## src/rtl/oam_dma_ctrl.sv

```systemverilog
// OAM DMA sequencer: copies LENGTH bytes from a 256-byte source page into OAM,
// one byte per clock, with a one-cycle read-to-write pipeline.
module oam_dma_ctrl #(
    parameter int LENGTH      = 160,
    parameter int START_DELAY = 1
) (
    input  logic        clk,
    input  logic        rst_n,
    input  logic        trig,
    input  logic [7:0]  trig_page,
    output logic [7:0]  page_rd,
    output logic        busy,
    output logic [15:0] src_addr,
    input  logic [7:0]  src_d_in,
    output logic [7:0]  oam_addr,
    output logic [7:0]  oam_d_wr,
    output logic        oam_write
);

    typedef enum logic [1:0] {S_IDLE, S_DELAY, S_XFER} state_t;

    localparam logic [8:0] CNT_LAST = 9'(LENGTH - 1);
    localparam logic [3:0] DLY_LAST = 4'((START_DELAY > 0) ? (START_DELAY - 1) : 0);

    state_t      state_q, state_d;
    logic [7:0]  page_q, page_d;
    logic [8:0]  cnt_q, cnt_d;
    logic [3:0]  dly_q, dly_d;
    logic        wv_q, wv_d;
    logic [7:0]  widx_q, widx_d;
    logic [7:0]  wdat_q, wdat_d;
    logic [15:0] last_addr_q, last_addr_d;

    logic [7:0]  page_eff;
    logic [15:0] rd_addr;

    // Pages 0xE0..0xFF alias onto 0xC0..0xDF.
    assign page_eff = (page_q >= 8'hE0) ? (page_q & 8'hDF) : page_q;
    assign rd_addr  = {page_eff, cnt_q[7:0]};

    always_comb begin
        state_d     = state_q;
        page_d      = page_q;
        cnt_d       = cnt_q;
        dly_d       = dly_q;
        wv_d        = 1'b0;
        widx_d      = widx_q;
        wdat_d      = wdat_q;
        last_addr_d = last_addr_q;

        case (state_q)
            S_DELAY: begin
                if (dly_q == DLY_LAST) state_d = S_XFER;
                else                   dly_d   = dly_q + 4'd1;
            end
            S_XFER: begin
                wv_d        = 1'b1;
                widx_d      = cnt_q[7:0];
                wdat_d      = src_d_in;
                last_addr_d = rd_addr;
                cnt_d       = cnt_q + 9'd1;
                if (cnt_q == CNT_LAST) state_d = S_IDLE;
            end
            default: ;
        endcase

        // A trigger restarts the sequence from any state; a byte read this
        // cycle has already been captured above and still gets written.
        if (trig) begin
            page_d  = trig_page;
            cnt_d   = 9'd0;
            dly_d   = 4'd0;
            state_d = (START_DELAY == 0) ? S_XFER : S_DELAY;
        end
    end

    always_ff @(posedge clk or negedge rst_n) begin
        if (!rst_n) begin
            state_q     <= S_IDLE;
            page_q      <= 8'h00;
            cnt_q       <= 9'd0;
            dly_q       <= 4'd0;
            wv_q        <= 1'b0;
            widx_q      <= 8'h00;
            wdat_q      <= 8'h00;
            last_addr_q <= 16'h0000;
        end else begin
            state_q     <= state_d;
            page_q      <= page_d;
            cnt_q       <= cnt_d;
            dly_q       <= dly_d;
            wv_q        <= wv_d;
            widx_q      <= widx_d;
            wdat_q      <= wdat_d;
            last_addr_q <= last_addr_d;
        end
    end

    assign page_rd   = page_q;
    assign busy      = (state_q != S_IDLE) || wv_q;
    assign src_addr  = (state_q == S_XFER) ? rd_addr : last_addr_q;
    assign oam_addr  = widx_q;
    assign oam_d_wr  = wdat_q;
    assign oam_write = wv_q;

endmodule

```

## config.mk

```make
export PLATFORM = ihp-sg13g2
export DESIGN_NAME = oam_dma_ctrl
export DESIGN_NICKNAME = d
export VERILOG_FILES = /design/src/rtl/oam_dma_ctrl.sv
export SDC_FILE = /design/constraint.sdc
export NUM_CORES = 1
export LEC_CHECK = 0
export BUFFER_PORTS_ARGS = -buffer_cell sg13g2_buf_2
export CORE_ASPECT_RATIO = 2
export CORE_MARGIN = 35
export CORE_UTILIZATION = 35
export DETAILED_ROUTE_END_ITERATION = 8
export PLACE_DENSITY = 0.61
export SETUP_SLACK_MARGIN = 0.4
export SLEW_MARGIN = 20
export SYNTH_ARGS = -nofsm -noshare
export SYNTH_HDL_FRONTEND = slang
export SYNTH_SLANG_ARGS = --single-unit
```

## constraint.sdc

```tcl
create_clock -name clk -period 2 [get_ports clk]
set_input_delay 0.2 -clock clk [delete_from_list [all_inputs] [get_ports clk]]
set_output_delay 0.2 -clock clk [all_outputs]
set_load 0.005 [all_outputs]
```

==> results.md <==
* Run status: finished clean
* HPWL after detailed placement at 6590 µm
* Count of input and output buffers at 60
* Number of clock buffers inserted by TritonCTS at 9
* Post-Syn Nets at 190
* Via count of the first global-routing pass at 1544
* Global Route Metal3 Usage at 4.30%
* Synthesized-area fraction occupied by and/or/nand/nor cells at 9.73%
* Main area contributors after synthesis: dfrbpq_1, mux2_1, xnor2_1
* Syn-to-layout area delta at 18.1%
* Number of well-tap cells placed at 0
* Share of the cycle needed by the critical path after routing at 72.5%
* Total wire length after detailed routing at 8060 µm
* Number of storage elements in the synthesis netlist at 56
* Pins over their fanout limit at 0
* Fraction of Metal4 tracks used by global routing at 0%
* Power share of the clock group at 23.0%
* Achievable clock frequency at 689 MHz
* Max-cap violations at 0
* I/O pins at 61
* Count of cells resized by post-cts repair at 0
* Share of the synthesized area in the top cell type at 65.7%
* Largest fanout of any net on the critical path at 8
* Routability Congestion at 0.496
* Final-stage net count at 270
* Hold-fix buffer count after cts at 0
* Core area at 11600 µm²
* Fin Setup TNS at 0 ns
* Slew Limit Headroom at 87.3%
* Total count of hold-check failures in the final report at 0
* Number of buffers inserted by post-CTS setup repair at 0
* Congestion Overflow GR at 0
* Metal4 wirelength from detailed routing at 56 µm
* Clock tree sinks at 56
* Unrepaired setup endpoints after global routing: no
* Fin. max-slew vios at 0
* Power density relative to cell area at 513 nW/µm²
* Clock tree from TritonCTS: built
* Share of power burned in combinational logic at 9.7%
* Layout Skew at 0.00218 ns
* Largest net degree at the start of global routing at 9
* # fillers at 707
* Gr usage total at 3.41%
* Xor and xnor area share after synthesis at 4.17%
* Area of the die at 33100 µm²
* Share of post-route cells with drive strength above 1 at 28.9%
* Largest family of logic cells by synthesized area: multiplexers
* Standard-cell row count at 40
* Pin slew with the least headroom to its limit at 0.319 ns
* Area fraction in compound gates after synthesis at 2.91%
* Pint at 2.14 mW
* Capturing element type of the critical path: output pin
* Final Setup Violations at 0
* Width of the die at 147 µm
* Sequential cell fraction of total power at 67.3%
* Number of warnings printed during yosys synthesis at 1
* Crit Path Category: reg2out
* Multiplexer fraction of the synthesized cell area at 13.5%
* Busiest metal layer after global routing: Metal2
* Insertion delay to the later sink of the worst-skew pair at 0.17 ns
* Synthesized area at 4180 µm²
* Metal2 layer wirelength in the final routing at 5210 µm
* Clk root buf: buf_8
* ANT cells at 0
* Initial Util at 36.0%
* Global-route track usage on Metal2 at 9.91%
* Cell type with the largest total area after synthesis: dfrbpq_1
* Number of buffers on the longest clock path at 2
* Critical path startpoint category: flop
* Post-detailed-route via-to-cell ratio at 5.67
* IR drop worst, VDD at 3.13 mV
* Via total after detailed routing at 1411
* Part of the Yosys area used for sequential elements at 65.7%
* Total Power Consumption at 2.53 mW
* Count of cell types in the netlist at 27
* First DRT Iteration DRCs at 39
* Worst hold-check path type: in2reg
* Critical path arrival at 1.25 ns
* Count of mapped cells out of synthesis at 171
* Wire length of the first global-routing pass at 11800 µm
* Final period demand of the worst path at 1.45 ns
* ANT nets after route at 0
* Switching component of the power at 0.390 mW
* Switching share of total power at 15.4%
* Initial antenna violation count at 0
* Post-synthesis average cell area at 24.4 µm²
* Die outline height at 224 µm
* Multi-input combinational cell area at 1260 µm²
* Worst-path clk slew at 0.03 ns
* H-tree Lvls at 3
* Register area at 2740 µm²
* Per-cell routed wire length at 32.4 µm
* WL Metal3 at 2790 µm
* Leakage power summed over all cells at 444 nW
* First-pass detailed-route iteration total at 4
* Required time worst endpoint at 1.80 ns
* Count of unresolved DRC violations after routing at 0
[worst max-delay path, stage by stage (launching register included)]
cell	delay, ns
dfrbpq_1	0.21
nand2b_2	0.14
buf_1	0.18
buf_1	0.24
mux2_1	0.21
buf_2	0.09
[layout make-up]
cell class                 instances  area share [%]
clock buffer                       9            4.30
inverter                           6           0.919
multi-input combinational        101            25.6
sequential                        56            55.6
timing repair buffer              77            13.5
[synth_stat cells (all sizes together)]
master / count
dfrbpq: 56
nand3: 2
xnor2: 8
a21oi: 1
buf: 8
or3: 1
nand2: 11
inv: 6
a21o: 2
xor2: 4
and2: 1
nand2b: 3
nand4: 3
o21ai: 8
mux2: 31
nor2b: 2
nand3b: 1
nor3: 3
nor2: 15
a221oi: 1
nor4: 4
[state kept, by name (all words and copies together) (netlist names)]
name,flops
oam_addr,8
oam_write,1
state_q,2
cnt_q,9
page_rd,8
dly_q,4
last_addr_q,16
oam_d_wr,8
[placed cells by master, fill, tap and decap left out, types with 3 or more instances in the layout]
master	synthesis	layout
buf_2	1	60
dfrbpq_1	56	56
mux2_1	31	31
buf_1	2	17
nor2_1	15	15
nand2_1	11	11
buf_8	3	9
o21ai_1	8	8
xnor2_1	8	8
inv_1	5	5
xor2_1	4	4
nand4_1	3	3
nor4_1	3	3
nor3_1	3	3
[kinds of logic (layout without fill, tap and decap cells)]
group | count (synthesis) | count (layout)
XOR/XNOR | 12 | 12
AO/OA/AOI/OAI | 12 | 12
AND/OR/NAND/NOR | 46 | 46
buffers and inverters | 14 | 92
flip-flops | 56 | 56
multiplexers | 31 | 31
[power groups by stage]
| stage | Combinational [mW] | Clock, mW | Sequential [mW] |
|---|---|---|---|
| after global routing | 0.277 | 0.638 | 1.71 |
| after floorplan | 0.112 | 0 | 1.71 |
| after detailed placement | 0.258 | 0 | 1.72 |
| after CTS | 0.260 | 0.596 | 1.71 |
| final | 0.247 | 0.581 | 1.70 |
| after global placement | 0.258 | 0 | 1.72 |
[through the flow]
| stage | setup WS (ns) | std cells | hold WS, ns | util (%) | cell area, µm² |
|---|---|---|---|---|---|
| global placement | 0.728 | 240 | 0.273 | 40.7 | 4720 |
| global route | 0.446 | 249 | 0.190 | 42.5 | 4930 |
| CTS | 0.534 | 249 | 0.199 | 42.5 | 4930 |
| finish | 0.550 | 249 | 0.214 | 42.5 | 4930 |
| detailed placement | 0.681 | 240 | 0.275 | 40.7 | 4720 |
| floorplan | 1.10 | 171 | 0.270 | - | 4180 |
[routing by layer]
layer | up-vias | part of all wire (%)
Metal4 | 0 | 0.69
Metal2 | 616 | 65
Metal3 | 9 | 35
Metal1 | 786 | -
Metal5 | - | 0
[final timing paths]
kind                       cells after the start                    start  slack (ns)                       to
hold / removal                                 2             trig_page[6]        0.21   page_rd[6]$_DFFE_PN0P_
max in group asynchronous                      3                    rst_n        1.24   page_rd[1]$_DFFE_PN0P_
setup / recovery                               5   state_q[0]$_DFFE_PN0P_        0.55              src_addr[5]
min in group asynchronous                      2                    rst_n        0.46   page_rd[7]$_DFFE_PN0P_
setup reg to reg                               5   state_q[0]$_DFFE_PN0P_        0.68  oam_addr[2]$_DFFE_PN0P_
hold reg to reg                                2  oam_addr[7]$_DFFE_PN0P_        0.28  oam_addr[7]$_DFFE_PN0P_
Power figures use the tool's default switching activity.
